[config.mk]
export PLATFORM = ihp-sg13g2
export DESIGN_NAME = lambdagen_s2p_flat
export DESIGN_NICKNAME = d
export VERILOG_FILES = /design/src/rtl/lambdagen_s2p_pkg.sv /design/src/rtl/lambdagen_s2p_if.sv /design/src/rtl/lambdagen_pipe_stage.sv /design/src/rtl/lambdagen_s2p.sv /design/src/flat_wrapper.sv
export SDC_FILE = /design/constraint.sdc
export NUM_CORES = 2
export LEC_CHECK = 0
export ABC_CLOCK_PERIOD_IN_PS = 12300
export BUFFER_PORTS_ARGS = -buffer_cell sg13g2_buf_2
export CAP_MARGIN = 0
export CORE_ASPECT_RATIO = 1.2
export CORE_MARGIN = 20
export CORE_UTILIZATION = 50
export DETAILED_ROUTE_END_ITERATION = 6
export PLACE_DENSITY = 0.78
export SLEW_MARGIN = 20
export SYNTH_ARGS = -nofsm -noshare
export SYNTH_HDL_FRONTEND = slang
export SYNTH_SLANG_ARGS = --single-unit
[constraint.sdc]
create_clock -name clk -period 12.3 [get_ports clk]
set_clock_uncertainty 0.05 [all_clocks]
set_input_delay 3.075 -clock clk [delete_from_list [all_inputs] [get_ports clk]]
set_output_delay 3.075 -clock clk [all_outputs]
set_load 0.01 [all_outputs]
[src/rtl/lambdagen_s2p_pkg.sv]
// Shared rasteriser definitions for the lambda setup stage: derived widths,
// cull-mode encodings and the cull decision.
package lambdagen_s2p_pkg;

    typedef enum logic [1:0] {
        CULL_NONE     = 2'd0,
        CULL_ZERO     = 2'd1,
        CULL_ZERO_NEG = 2'd2,
        CULL_RSVD     = 2'd3
    } cull_mode_e;

    function automatic int pxw(input int xw);
        return 2 * xw + 3;
    endfunction

    function automatic int pyw(input int yw);
        return 2 * yw + 3;
    endfunction

    function automatic int aw(input int xw, input int yw);
        return xw + yw + 3;
    endfunction

    function automatic int sw(input int xw, input int yw);
        return xw + yw + 4;
    endfunction

    // The reserved encoding behaves like CULL_NONE.
    function automatic logic cull_hit(input cull_mode_e m, input logic degen, input logic back);
        case (m)
            CULL_ZERO:     return degen;
            CULL_ZERO_NEG: return degen | back;
            default:       return 1'b0;
        endcase
    endfunction

endpackage

[src/rtl/lambdagen_s2p_if.sv]
// Triangle handshake bus: upstream vertex/edge data in, setup products out.
interface lambdagen_s2p_if
    import lambdagen_s2p_pkg::*;
#(
    parameter int XWIDTH  = 9,
    parameter int YWIDTH  = 8,
    parameter int ZWIDTH  = 16,
    parameter int IDWIDTH = 16
);
    localparam int PXW = pxw(XWIDTH);
    localparam int PYW = pyw(YWIDTH);
    localparam int AW  = aw(XWIDTH, YWIDTH);
    localparam int SW  = sw(XWIDTH, YWIDTH);

    logic                      in_valid;
    logic                      in_ready;
    logic signed [XWIDTH:0]    dl1x_i, dl2x_i;
    logic signed [YWIDTH:0]    dl1y_i, dl2y_i;
    logic [XWIDTH-1:0]         x1_i, x2_i;
    logic [YWIDTH-1:0]         y1_i, y2_i;
    logic signed [ZWIDTH-1:0]  z1_i, z2_i, z3_i;
    logic [IDWIDTH-1:0]        tid_i;

    logic                      out_valid;
    logic                      out_ready;
    logic signed [PYW-1:0]     x12y1_o, x23y2_o;
    logic signed [PXW-1:0]     y12x1_o, y23x2_o;
    logic signed [AW-1:0]      a0_o, a1_o;
    logic signed [SW-1:0]      area_o;
    logic                      degen_o, back_o;
    logic signed [XWIDTH:0]    dl1x_o, dl2x_o;
    logic signed [YWIDTH:0]    dl1y_o, dl2y_o;
    logic signed [ZWIDTH-1:0]  z1_o, z2_o, z3_o;
    logic [IDWIDTH-1:0]        tid_o;

    modport master (
        output in_valid, dl1x_i, dl2x_i, dl1y_i, dl2y_i, x1_i, x2_i, y1_i, y2_i,
               z1_i, z2_i, z3_i, tid_i, out_ready,
        input  in_ready, out_valid, x12y1_o, x23y2_o, y12x1_o, y23x2_o, a0_o, a1_o,
               area_o, degen_o, back_o, dl1x_o, dl2x_o, dl1y_o, dl2y_o,
               z1_o, z2_o, z3_o, tid_o
    );

    modport slave (
        input  in_valid, dl1x_i, dl2x_i, dl1y_i, dl2y_i, x1_i, x2_i, y1_i, y2_i,
               z1_i, z2_i, z3_i, tid_i, out_ready,
        output in_ready, out_valid, x12y1_o, x23y2_o, y12x1_o, y23x2_o, a0_o, a1_o,
               area_o, degen_o, back_o, dl1x_o, dl2x_o, dl1y_o, dl2y_o,
               z1_o, z2_o, z3_o, tid_o
    );

endinterface

[src/rtl/lambdagen_pipe_stage.sv]
// One elastic register slice: captures its input whenever the controller says
// the slot is free (empty or draining this cycle).
module lambdagen_pipe_stage #(
    parameter int W = 8
) (
    input  logic         clk,
    input  logic         rst,
    input  logic         load,
    input  logic         vld_i,
    input  logic [W-1:0] data_i,
    output logic         vld_o,
    output logic [W-1:0] data_o
);
    logic         vld_q, vld_d;
    logic [W-1:0] data_q, data_d;

    // Data only moves on a real transfer so a bubble leaves the old payload in place.
    always_comb begin
        vld_d  = vld_q;
        data_d = data_q;
        if (load) begin
            vld_d = vld_i;
            if (vld_i) data_d = data_i;
        end
    end

    always_ff @(posedge clk or negedge rst) begin
        if (!rst) begin
            vld_q  <= 1'b0;
            data_q <= '0;
        end else begin
            vld_q  <= vld_d;
            data_q <= data_d;
        end
    end

    assign vld_o  = vld_q;
    assign data_o = data_q;

endmodule

[src/rtl/lambdagen_s2p.sv]
// Lambda setup: edge/vertex cross products, signed area and back/zero-area
// culling through a LAT-deep elastic pipeline.
module lambdagen_s2p
    import lambdagen_s2p_pkg::*;
#(
    parameter int XWIDTH  = 9,
    parameter int YWIDTH  = 8,
    parameter int ZWIDTH  = 16,
    parameter int IDWIDTH = 16,
    parameter int LAT     = 2
) (
    input  logic          clk,
    input  logic          rst,
    lambdagen_s2p_if.slave bus,
    input  logic [1:0]    cull_mode,
    input  logic          clr_stats,
    output logic [15:0]   cull_cnt
);
    localparam int PXW = pxw(XWIDTH);
    localparam int PYW = pyw(YWIDTH);
    localparam int AW  = aw(XWIDTH, YWIDTH);
    localparam int SW  = sw(XWIDTH, YWIDTH);
    // Carried payload: {cull_mode, dl*, z*, tid, products, a0, a1}; a0/a1 sit at the bottom.
    localparam int BW  = 2 + 2 * (XWIDTH + 1) + 2 * (YWIDTH + 1) + 3 * ZWIDTH + IDWIDTH
                         + 2 * PYW + 2 * PXW + 2 * AW;
    localparam int VW  = BW + SW + 2;
    localparam int NM  = (LAT > 1) ? LAT - 1 : 1;

    function automatic logic [VW-1:0] with_area(input logic [BW-1:0] b);
        logic signed [SW-1:0] s;
        s = $signed({b[2*AW-1], b[2*AW-1:AW]}) + $signed({b[AW-1], b[AW-1:0]});
        return {b, s, (s == '0), s[SW-1]};
    endfunction

    logic signed [PYW-1:0] dl1y_e, dl2y_e, y1_e, y2_e, x12y1_c, x23y2_c;
    logic signed [PXW-1:0] dl1x_e, dl2x_e, x1_e, x2_e, y12x1_c, y23x2_c;
    logic signed [AW-1:0]  a_dl1y, a_dl2x, a_dl1x, a_dl2y, a0_c, a1_c;
    logic [BW-1:0]         base_c;

    // Operands widened to the full product width so every product is exact.
    always_comb begin
        dl1y_e  = {{(PYW-YWIDTH-1){bus.dl1y_i[YWIDTH]}}, bus.dl1y_i};
        dl2y_e  = {{(PYW-YWIDTH-1){bus.dl2y_i[YWIDTH]}}, bus.dl2y_i};
        y1_e    = {{(PYW-YWIDTH){1'b0}}, bus.y1_i};
        y2_e    = {{(PYW-YWIDTH){1'b0}}, bus.y2_i};
        dl1x_e  = {{(PXW-XWIDTH-1){bus.dl1x_i[XWIDTH]}}, bus.dl1x_i};
        dl2x_e  = {{(PXW-XWIDTH-1){bus.dl2x_i[XWIDTH]}}, bus.dl2x_i};
        x1_e    = {{(PXW-XWIDTH){1'b0}}, bus.x1_i};
        x2_e    = {{(PXW-XWIDTH){1'b0}}, bus.x2_i};
        a_dl1y  = {{(AW-YWIDTH-1){bus.dl1y_i[YWIDTH]}}, bus.dl1y_i};
        a_dl2y  = {{(AW-YWIDTH-1){bus.dl2y_i[YWIDTH]}}, bus.dl2y_i};
        a_dl1x  = {{(AW-XWIDTH-1){bus.dl1x_i[XWIDTH]}}, bus.dl1x_i};
        a_dl2x  = {{(AW-XWIDTH-1){bus.dl2x_i[XWIDTH]}}, bus.dl2x_i};
        x12y1_c = -(dl1y_e * y1_e);
        x23y2_c = -(dl2y_e * y2_e);
        y12x1_c = -(dl1x_e * x1_e);
        y23x2_c = -(dl2x_e * x2_e);
        a0_c    = a_dl1y * a_dl2x;
        a1_c    = -(a_dl1x * a_dl2y);
        base_c  = {cull_mode, bus.dl1x_i, bus.dl2x_i, bus.dl1y_i, bus.dl2y_i,
                   bus.z1_i, bus.z2_i, bus.z3_i, bus.tid_i,
                   x12y1_c, x23y2_c, y12x1_c, y23x2_c, a0_c, a1_c};
    end

    logic [LAT-1:0] vld, ld, vin;
    logic [BW-1:0]  mid_in [NM];
    logic [BW-1:0]  mid_q  [NM];
    logic [BW-1:0]  last_base;
    logic [VW-1:0]  last_in;
    logic [VW-3:0]  last_q;
    logic           hit;

    // A slot may load when empty or when everything ahead of it drains this cycle.
    always_comb begin
        logic ok;
        ok = bus.out_ready;
        for (int i = LAT - 1; i >= 0; i--) begin
            ok    = ~vld[i] | ok;
            ld[i] = ok;
        end
    end

    assign bus.in_ready = rst & ld[0];

    generate
        if (LAT == 1) begin : g_direct
            assign vin[0]    = bus.in_valid;
            assign last_base = base_c;
        end else begin : g_mid
            for (genvar i = 0; i < LAT - 1; i++) begin : g_stage
                if (i == 0) begin : g_head
                    assign mid_in[i] = base_c;
                    assign vin[i]    = bus.in_valid;
                end else begin : g_body
                    assign mid_in[i] = mid_q[i-1];
                    assign vin[i]    = vld[i-1];
                end
                lambdagen_pipe_stage #(.W(BW)) u_stage (
                    .clk   (clk),
                    .rst   (rst),
                    .load  (ld[i]),
                    .vld_i (vin[i]),
                    .data_i(mid_in[i]),
                    .vld_o (vld[i]),
                    .data_o(mid_q[i])
                );
            end
            assign vin[LAT-1] = vld[LAT-2];
            assign last_base  = mid_q[LAT-2];
        end
    endgenerate

    // Final slice: area is formed here and the carried cull mode decides whether it lands.
    assign last_in = with_area(last_base);
    assign hit     = cull_hit(cull_mode_e'(last_in[VW-1 -: 2]), last_in[1], last_in[0]);

    lambdagen_pipe_stage #(.W(VW - 2)) u_last (
        .clk   (clk),
        .rst   (rst),
        .load  (ld[LAT-1]),
        .vld_i (vin[LAT-1] & ~hit),
        .data_i(last_in[VW-3:0]),
        .vld_o (vld[LAT-1]),
        .data_o(last_q)
    );

    assign bus.out_valid = vld[LAT-1];
    assign {bus.dl1x_o, bus.dl2x_o, bus.dl1y_o, bus.dl2y_o, bus.z1_o, bus.z2_o, bus.z3_o,
            bus.tid_o, bus.x12y1_o, bus.x23y2_o, bus.y12x1_o, bus.y23x2_o,
            bus.a0_o, bus.a1_o, bus.area_o, bus.degen_o, bus.back_o} = last_q;

    logic [15:0] cull_cnt_q, cull_cnt_d;
    logic        cull_ev;

    assign cull_ev = vin[LAT-1] & ld[LAT-1] & hit;

    always_comb begin
        cull_cnt_d = cull_cnt_q;
        if (clr_stats)
            cull_cnt_d = {15'd0, cull_ev};
        else if (cull_ev && cull_cnt_q != 16'hFFFF)
            cull_cnt_d = cull_cnt_q + 16'd1;
    end

    always_ff @(posedge clk or negedge rst) begin
        if (!rst) cull_cnt_q <= '0;
        else      cull_cnt_q <= cull_cnt_d;
    end

    assign cull_cnt = cull_cnt_q;

endmodule

[src/flat_wrapper.sv]
// flat-port wrapper written by rule: the top's interface ports become plain ports
module lambdagen_s2p_flat import lambdagen_s2p_pkg::*;
#(
    parameter int XWIDTH  = 9,
    parameter int YWIDTH  = 8,
    parameter int ZWIDTH  = 16,
    parameter int IDWIDTH = 16,
    parameter int LAT     = 2
)
  (clk, rst, cull_mode, clr_stats, cull_cnt, bus_in_valid, bus_dl1x_i, bus_dl2x_i, bus_dl1y_i, bus_dl2y_i, bus_x1_i, bus_x2_i, bus_y1_i, bus_y2_i, bus_z1_i, bus_z2_i, bus_z3_i, bus_tid_i, bus_out_ready, bus_in_ready, bus_out_valid, bus_x12y1_o, bus_x23y2_o, bus_y12x1_o, bus_y23x2_o, bus_a0_o, bus_a1_o, bus_area_o, bus_degen_o, bus_back_o, bus_dl1x_o, bus_dl2x_o, bus_dl1y_o, bus_dl2y_o, bus_z1_o, bus_z2_o, bus_z3_o, bus_tid_o);
  lambdagen_s2p_if #(.XWIDTH(XWIDTH), .YWIDTH(YWIDTH), .ZWIDTH(ZWIDTH), .IDWIDTH(IDWIDTH)) bus_i ();
  input  logic clk;
  input  logic rst;
  input  logic [1:0] cull_mode;
  input  logic clr_stats;
  output logic [15:0] cull_cnt;
  input wire logic [$bits(bus_i.in_valid)-1:0] bus_in_valid;
  input wire logic [$bits(bus_i.dl1x_i)-1:0] bus_dl1x_i;
  input wire logic [$bits(bus_i.dl2x_i)-1:0] bus_dl2x_i;
  input wire logic [$bits(bus_i.dl1y_i)-1:0] bus_dl1y_i;
  input wire logic [$bits(bus_i.dl2y_i)-1:0] bus_dl2y_i;
  input wire logic [$bits(bus_i.x1_i)-1:0] bus_x1_i;
  input wire logic [$bits(bus_i.x2_i)-1:0] bus_x2_i;
  input wire logic [$bits(bus_i.y1_i)-1:0] bus_y1_i;
  input wire logic [$bits(bus_i.y2_i)-1:0] bus_y2_i;
  input wire logic [$bits(bus_i.z1_i)-1:0] bus_z1_i;
  input wire logic [$bits(bus_i.z2_i)-1:0] bus_z2_i;
  input wire logic [$bits(bus_i.z3_i)-1:0] bus_z3_i;
  input wire logic [$bits(bus_i.tid_i)-1:0] bus_tid_i;
  input wire logic [$bits(bus_i.out_ready)-1:0] bus_out_ready;
  output wire logic [$bits(bus_i.in_ready)-1:0] bus_in_ready;
  output wire logic [$bits(bus_i.out_valid)-1:0] bus_out_valid;
  output wire logic [$bits(bus_i.x12y1_o)-1:0] bus_x12y1_o;
  output wire logic [$bits(bus_i.x23y2_o)-1:0] bus_x23y2_o;
  output wire logic [$bits(bus_i.y12x1_o)-1:0] bus_y12x1_o;
  output wire logic [$bits(bus_i.y23x2_o)-1:0] bus_y23x2_o;
  output wire logic [$bits(bus_i.a0_o)-1:0] bus_a0_o;
  output wire logic [$bits(bus_i.a1_o)-1:0] bus_a1_o;
  output wire logic [$bits(bus_i.area_o)-1:0] bus_area_o;
  output wire logic [$bits(bus_i.degen_o)-1:0] bus_degen_o;
  output wire logic [$bits(bus_i.back_o)-1:0] bus_back_o;
  output wire logic [$bits(bus_i.dl1x_o)-1:0] bus_dl1x_o;
  output wire logic [$bits(bus_i.dl2x_o)-1:0] bus_dl2x_o;
  output wire logic [$bits(bus_i.dl1y_o)-1:0] bus_dl1y_o;
  output wire logic [$bits(bus_i.dl2y_o)-1:0] bus_dl2y_o;
  output wire logic [$bits(bus_i.z1_o)-1:0] bus_z1_o;
  output wire logic [$bits(bus_i.z2_o)-1:0] bus_z2_o;
  output wire logic [$bits(bus_i.z3_o)-1:0] bus_z3_o;
  output wire logic [$bits(bus_i.tid_o)-1:0] bus_tid_o;
  assign bus_i.in_valid = bus_in_valid;
  assign bus_i.dl1x_i = bus_dl1x_i;
  assign bus_i.dl2x_i = bus_dl2x_i;
  assign bus_i.dl1y_i = bus_dl1y_i;
  assign bus_i.dl2y_i = bus_dl2y_i;
  assign bus_i.x1_i = bus_x1_i;
  assign bus_i.x2_i = bus_x2_i;
  assign bus_i.y1_i = bus_y1_i;
  assign bus_i.y2_i = bus_y2_i;
  assign bus_i.z1_i = bus_z1_i;
  assign bus_i.z2_i = bus_z2_i;
  assign bus_i.z3_i = bus_z3_i;
  assign bus_i.tid_i = bus_tid_i;
  assign bus_i.out_ready = bus_out_ready;
  assign bus_in_ready = bus_i.in_ready;
  assign bus_out_valid = bus_i.out_valid;
  assign bus_x12y1_o = bus_i.x12y1_o;
  assign bus_x23y2_o = bus_i.x23y2_o;
  assign bus_y12x1_o = bus_i.y12x1_o;
  assign bus_y23x2_o = bus_i.y23x2_o;
  assign bus_a0_o = bus_i.a0_o;
  assign bus_a1_o = bus_i.a1_o;
  assign bus_area_o = bus_i.area_o;
  assign bus_degen_o = bus_i.degen_o;
  assign bus_back_o = bus_i.back_o;
  assign bus_dl1x_o = bus_i.dl1x_o;
  assign bus_dl2x_o = bus_i.dl2x_o;
  assign bus_dl1y_o = bus_i.dl1y_o;
  assign bus_dl2y_o = bus_i.dl2y_o;
  assign bus_z1_o = bus_i.z1_o;
  assign bus_z2_o = bus_i.z2_o;
  assign bus_z3_o = bus_i.z3_o;
  assign bus_tid_o = bus_i.tid_o;
  lambdagen_s2p #(.XWIDTH(XWIDTH), .YWIDTH(YWIDTH), .ZWIDTH(ZWIDTH), .IDWIDTH(IDWIDTH), .LAT(LAT)) u_core (.clk(clk), .rst(rst), .bus(bus_i), .cull_mode(cull_mode), .clr_stats(clr_stats), .cull_cnt(cull_cnt));
endmodule
* Yosys cells after proc, flatten, opt, wreduce, memory -nomap -nowiden
Cells that the tools add are included.
** Storage, ports and cells
- Register bits after elaboration :: 487
- Output and inout port bits :: 263
** Cells by class
- $add $sub $neg :: 7
- Multiply operators :: 6
- Eq/ne operators :: 3
- Muxes and demuxes :: 3
- Bitwise logic cells :: 10
- Reduce and logical (&&, ||, !) cells :: 5
** Operators with widths (number)
- negator 21 bit :: 2
- multiplier 10 x 10 -> 20 bit :: 2
- negator 19 bit :: 2
- multiplier 9 x 9 -> 18 bit :: 2
- two-way mux 16 bit :: 2
- adder 20 x 20 -> 21 bit :: 1
- zero test 21 bit :: 1
- negator 20 bit :: 1
- multiplier 10 x 9 -> 19 bit :: 1
- multiplier 9 x 10 -> 19 bit :: 1
- adder 16 x 1 -> 16 bit (second input constant) :: 1
- != test 16 bit (second input constant) :: 1
- AND 1 bit :: 4
- AND reduction 2 bit :: 2
- inverter 1 bit :: 3
- OR 1 bit :: 3
- equality test 2 x 1 -> 1 bit (second input constant) :: 1
- equality test 2 bit (second input constant) :: 1
- one-hot mux 1 bit (2 select lines) :: 1
- nonzero test 2 bit :: 1
- logical AND 1 bit :: 1

* Depth between registers and ports, before layout
- Word-level depth :: 8
- Mapped depth :: 31

* Cells and area by module
A second synthesis with hierarchy kept.
** Unflattened totals
- Cells, all modules :: 6116
- Area total of the unflattened synthesis :: 85886.3 um2
** Modules (own cells, without submodules)
- lambdagen_s2p :: instances 1, cells each 5117, area each 52216.5 um2, seq. area each 783.8 um2
- lambdagen_pipe_stage (u_core.u_last) :: instances 1, cells each 522, area each 17770.2 um2, seq. area each 12051.2 um2
- lambdagen_pipe_stage (u_core.g_mid.g_stage[0].u_stage) :: instances 1, cells each 477, area each 15899.6 um2, seq. area each 11022.5 um2

* Least setup slack after synthesis
OpenSTA, ideal clock, no wires.
- Path kind :: input -> register
- Start point :: in bus_x2_i[2]
- End point :: reg u_core.g_mid.g_stage[0].u_stage.data_q[60]
- Setup time :: 0.119 ns
- Arrival time :: 6.373 ns
- Data required time :: 12.131 ns
- Slack :: 5.758 ns
- Stages :: 27
- Path buffers :: 6
- Cells stage by stage :: buf_8 and2_2 buf_8 xor2_1 xnor2_1 xnor2_1 xor2_1 a22oi_1 o21ai_1 buf_1 o21ai_1 a221oi_1 buf_4 a21o_2 a21o_2 buf_8 o21ai_1 a221oi_1 buf_8 a21oi_2 nor4_2 nand3_1 a221oi_1 o21ai_1 a221oi_1 a221oi_1 a21o_1
** Between the ends
- Word-level cells in the longest chain between the ends :: 2
** RTL lines
- start, declared :: line flat_wrapper.sv:23 : input wire logic [$bits(bus_i.x2_i)-1:0] bus_x2_i;
- multiplier 10 x 10 -> 20 bit :: line lambdagen_s2p.sv:57 : y23x2_c = -(dl2x_e * x2_e);
- negator 21 bit :: line lambdagen_s2p.sv:57
- end signal, assigned :: line lambdagen_pipe_stage.sv:33 : data_q <= data_d;
- end, declared :: line lambdagen_pipe_stage.sv:15 : logic [W-1:0] data_q, data_d;
No other way between the ends.
A chain may end at the register's enable or synchronous reset.

* Final worst setup path
- Start point :: in bus_dl2x_i[1]
- End point :: reg u_core.g_mid.g_stage[0].u_stage.data_q[60]
** Between the ends
- Word-level cells in the longest chain between the ends :: 2
** RTL lines
- start, declared :: line flat_wrapper.sv:19 : input wire logic [$bits(bus_i.dl2x_i)-1:0] bus_dl2x_i;
- multiplier 10 x 10 -> 20 bit :: line lambdagen_s2p.sv:57
- negator 21 bit :: line lambdagen_s2p.sv:57
No other way between the ends.

==> impl_metrics.csv <==
group,metric,value,unit
worst_hold_path,hold_path_class,"reg2reg",
power_and_ir_drop,power_density,97.9,nW/µm²
place,dpl.hpwl,141000,µm
synthesis,syn_area,78800,µm²
power_and_ir_drop,p_leak,4950,nW
floorplan,io_pins,406,
global_routing,use_metal4,0.00666,
global_routing,top_usage_layer,"Metal2",
cells_and_area,diodes,0,
clock_network,cts_hold_buf,0,
clock_network,cts_resized,0,
setup_path,worstSetupPathType,"in2reg",
clock_network,cts.sink_count,464,
cells_and_area,drive_gt1_frac,0.0785,
floorplan,start_util,0.505,
sta,worst_pin_slew,0.539,ns
run,max-cap-violations,0,
place,dp.cells,6239,
outcome,violations,"max-fanout violations",
clock_network,clk_latency,0.33,ns
setup_path,r2r_cells,27,
drt,drtPass1Iterations,5,
power_and_ir_drop,seqPwrFrac,0.380,
worst_hold_path,hold_path_depth,2,
sta,fmax,0.134,GHz
place,numPortBuffers,405,
setup_path,critPathMaxFanout,8,
cells_and_area,fin_cells,6320,
power_and_ir_drop,power,8.28,mW
setup_path,endpoint_kind,"flop",
setup_path,crit_arrival,7.60,ns
clock_network,cts.reportedPaths.clkPinSlew,0.02,ns
floorplan,taps,0,
power_and_ir_drop,internal_power,5.52,mW
power_and_ir_drop,combPwrFrac,0.445,
clock_network,clock_path_buffers,3,
drt,drtIter0Drc,2769,
sta,setup_viol,0,
power_and_ir_drop,swShare,0.333,
global_routing,grt_util_metal3,0.156,
drt,vias_per_cell,6.50,
floorplan,die_h,475,µm
sta,final_hold_viol_count,0,
global_routing,grt_pass1_wl,259000,µm
synthesis,ys.flop_type,"dfrbpq_1",
drt,ant_nets,0,
floorplan,dieArea,191000,µm²
global_routing,grt_use_metal2,0.301,
cells_and_area,final_util,0.542,
setup_path,reg2reg_from,"u_core.g_mid.g_stage[0].u_stage.data_o[20]",
clock_network,cts_tree,"done",
global_routing,grt_max_degree,17,
global_routing,track_usage,0.112,
synthesis,synth_seq_cells,464,
drt,dr_total_vias,41100,
floorplan,core-area,156000,µm²
synthesis,seq_area_frac_synth,0.288,
setup_path,critPathLaunch,"bus_dl2x_i[1]",
place,routabilityCongestion,0.520,
setup_path,cp_data_required_time,12.45,ns
synthesis,synth.distinct_cells,36,
global_routing,antenna_found_initial,1,
global_routing,grt_pass1_vias,38300,
synthesis,synth_fp_nets,6125,
setup_path,cp-start-kind,"primary input",
sta,relSlewSlack,0.785,
cells_and_area,area_growth,7.25,%
clock_network,cts_buffers,75,
synthesis,synth_cells,5982,
worst_hold_path,worstHoldStart,"u_core.g_mid.g_stage[0].u_stage.data_o[108]",
sta,slew_viol_final,0,
sta,drv_fanout,1,
power_and_ir_drop,power_switching,2.76,mW
power_and_ir_drop,ir_drop,2790,µV
sta,fin_crit_sh,0.605,
drt,wl_per_cell,27.2,µm
floorplan,core.rowCount,114,
global_routing,grt-ovfl-total,0,
sta,setup_tns,0,ns
clock_network,h-tree-depth,4,
synthesis,ys_warn_count,1,
power_and_ir_drop,power.share.clock,0.175,
floorplan,die_w,402,µm
drt,finalWirelength,172000,µm
sta,rsz0062_at_grt,"no",
drt,drc,0,
sta,min_period,7.44,ns
outcome,status,"finished with violations",
synthesis,avgSynthCellArea,13.2,µm²
clock_network,cts_setup_buffers,0,
clock_network,cts_root_buffer,"buf_16",
cells_and_area,nets,6459,
## flip-flops by register name, summed over array words and instances (netlist names)
register / flops
u_core.u_last.data_o: 233
u_core.g_mid.g_stage.u_stage.data_o: 213
u_core.cull_cnt: 16
u_core.g_mid.g_stage.u_stage.vld_o: 1
u_core.u_last.vld_o: 1
## final timing paths
check	endpoint	slack (ns)
max in group asynchronous	u_core.u_last.data_o[125]	7.06
min in group asynchronous	u_core.g_mid.g_stage[0].u_stage.data_o[72]	3.24
worst min-delay path	u_core.g_mid.g_stage[0].u_stage.data_o[108]	0.23
worst max register to register	u_core.u_last.data_o[86]	6.72
worst max-delay path	u_core.g_mid.g_stage[0].u_stage.data_o[60]	4.86
worst min register to register	u_core.g_mid.g_stage[0].u_stage.data_o[108]	0.23
## cell usage in the layout (no fill, tap or decap), types with 81 or more instances in the layout
cell type  instances
xor2_1           247
dfrbpq_1         464
mux2_1           344
and2_1           143
nor3_1            85
nor2b_1           95
inv_1            162
nand2b_1         131
o21ai_1          671
a21o_1            99
or2_1            123
buf_2            405
a21oi_1          317
buf_16            81
a22oi_1          144
nand2_1          948
xnor2_1          696
nand3_1           82
nor2_1           419
buf_1            459
## synthesized netlist by cell type, types with 17 or more instances
library cell / number / area share
a21o_1: 99 / 0.016
a21oi_1: 317 / 0.036
a221oi_1: 60 / 0.011
a22oi_1: 144 / 0.020
and2_1: 143 / 0.016
and3_1: 17 / 0.0027
buf_1: 478 / 0.044
buf_2: 87 / 0.010
buf_4: 31 / 0.0057
dfrbpq_1: 464 / 0.29
inv_1: 162 / 0.011
mux2_1: 344 / 0.079
nand2_1: 948 / 0.087
nand2b_1: 131 / 0.015
nand3_1: 82 / 0.0094
nand3b_1: 24 / 0.0039
nand4_1: 51 / 0.0070
nor2_1: 419 / 0.039
nor2b_1: 95 / 0.011
nor3_1: 85 / 0.0098
nor4_1: 21 / 0.0029
o21ai_1: 671 / 0.077
or2_1: 123 / 0.014
xnor2_1: 696 / 0.13
xor2_1: 247 / 0.045
## worst max-delay path, stage by stage
cell and delay, ns:
buf_2 0.07, buf_1 0.18, buf_1 0.17, buf_1 0.16, nand2_1 0.15, nor3_1 0.34
xor2_1 0.30, a22oi_1 0.19, o21ai_1 0.22, o21ai_1 0.12, a221oi_1 0.34, a21o_2 0.20
a21o_2 0.15, o21ai_1 0.07, a221oi_1 0.46, a21oi_2 0.10, nor4_2 0.26, nand3_1 0.15
a221oi_1 0.27, o21ai_1 0.13, a221oi_1 0.21, a221oi_1 0.13, a21o_1 0.13
## power by group through the flow
stage	sequential [mW]	combinational (mW)	clock, mW
floorplan	3.10	2.81	0
global placement	3.16	3.56	0
detailed placement	3.17	3.66	0
CTS	3.16	3.69	1.46
global route	3.21	4.04	1.51
finish	3.15	3.68	1.45
## per-layer routing
metal | up-vias | routed length (µm)
Metal5 | - | 179
Metal4 | 22 | 11300
Metal3 | 1600 | 66000
Metal2 | 18700 | 94400
Metal1 | 20800 | -
## cells by family (layout without fill, tap and decap cells)
| kind of cell | count (synthesis) | after routing | share of synthesized area |
|---|---|---|---|
| xor gates and xnor gates | 943 | 943 | 0.174 |
| DFF | 464 | 464 | 0.288 |
| buffers and inverters | 770 | 1108 | 0.0743 |
| and+or+nand+nor | 2165 | 2165 | 0.223 |
| muxes | 344 | 344 | 0.0792 |
| AOI/OAI and AO/OA | 1296 | 1296 | 0.162 |
## final cells by class
| class | count | area [µm²] |
|---|---|---|
| flip-flops and latches | 464 | 22700 |
| repair buffers | 864 | 7010 |
| fillers | 8836 | 71400 |
| multi-input cells | 4748 | 50200 |
| clock buffers | 81 | 3670 |
| inverters | 163 | 889 |
## per-stage QoR
| stage | setup WS (ns) | hold WS, ns | area (µm²) |
|---|---|---|---|
| 2_1_floorplan | 5.76 | 0.212 | 78800 |
| 3_3_place_gp | 4.78 | 0.221 | 80800 |
| 3_5_place_dp | 4.66 | 0.225 | 80800 |
| 4_1_cts | 5.04 | 0.185 | 84500 |
| 5_1_grt | 4.51 | 0.198 | 84500 |
| 6_report | 4.86 | 0.229 | 84500 |
(Power assumes the default switching activity.)
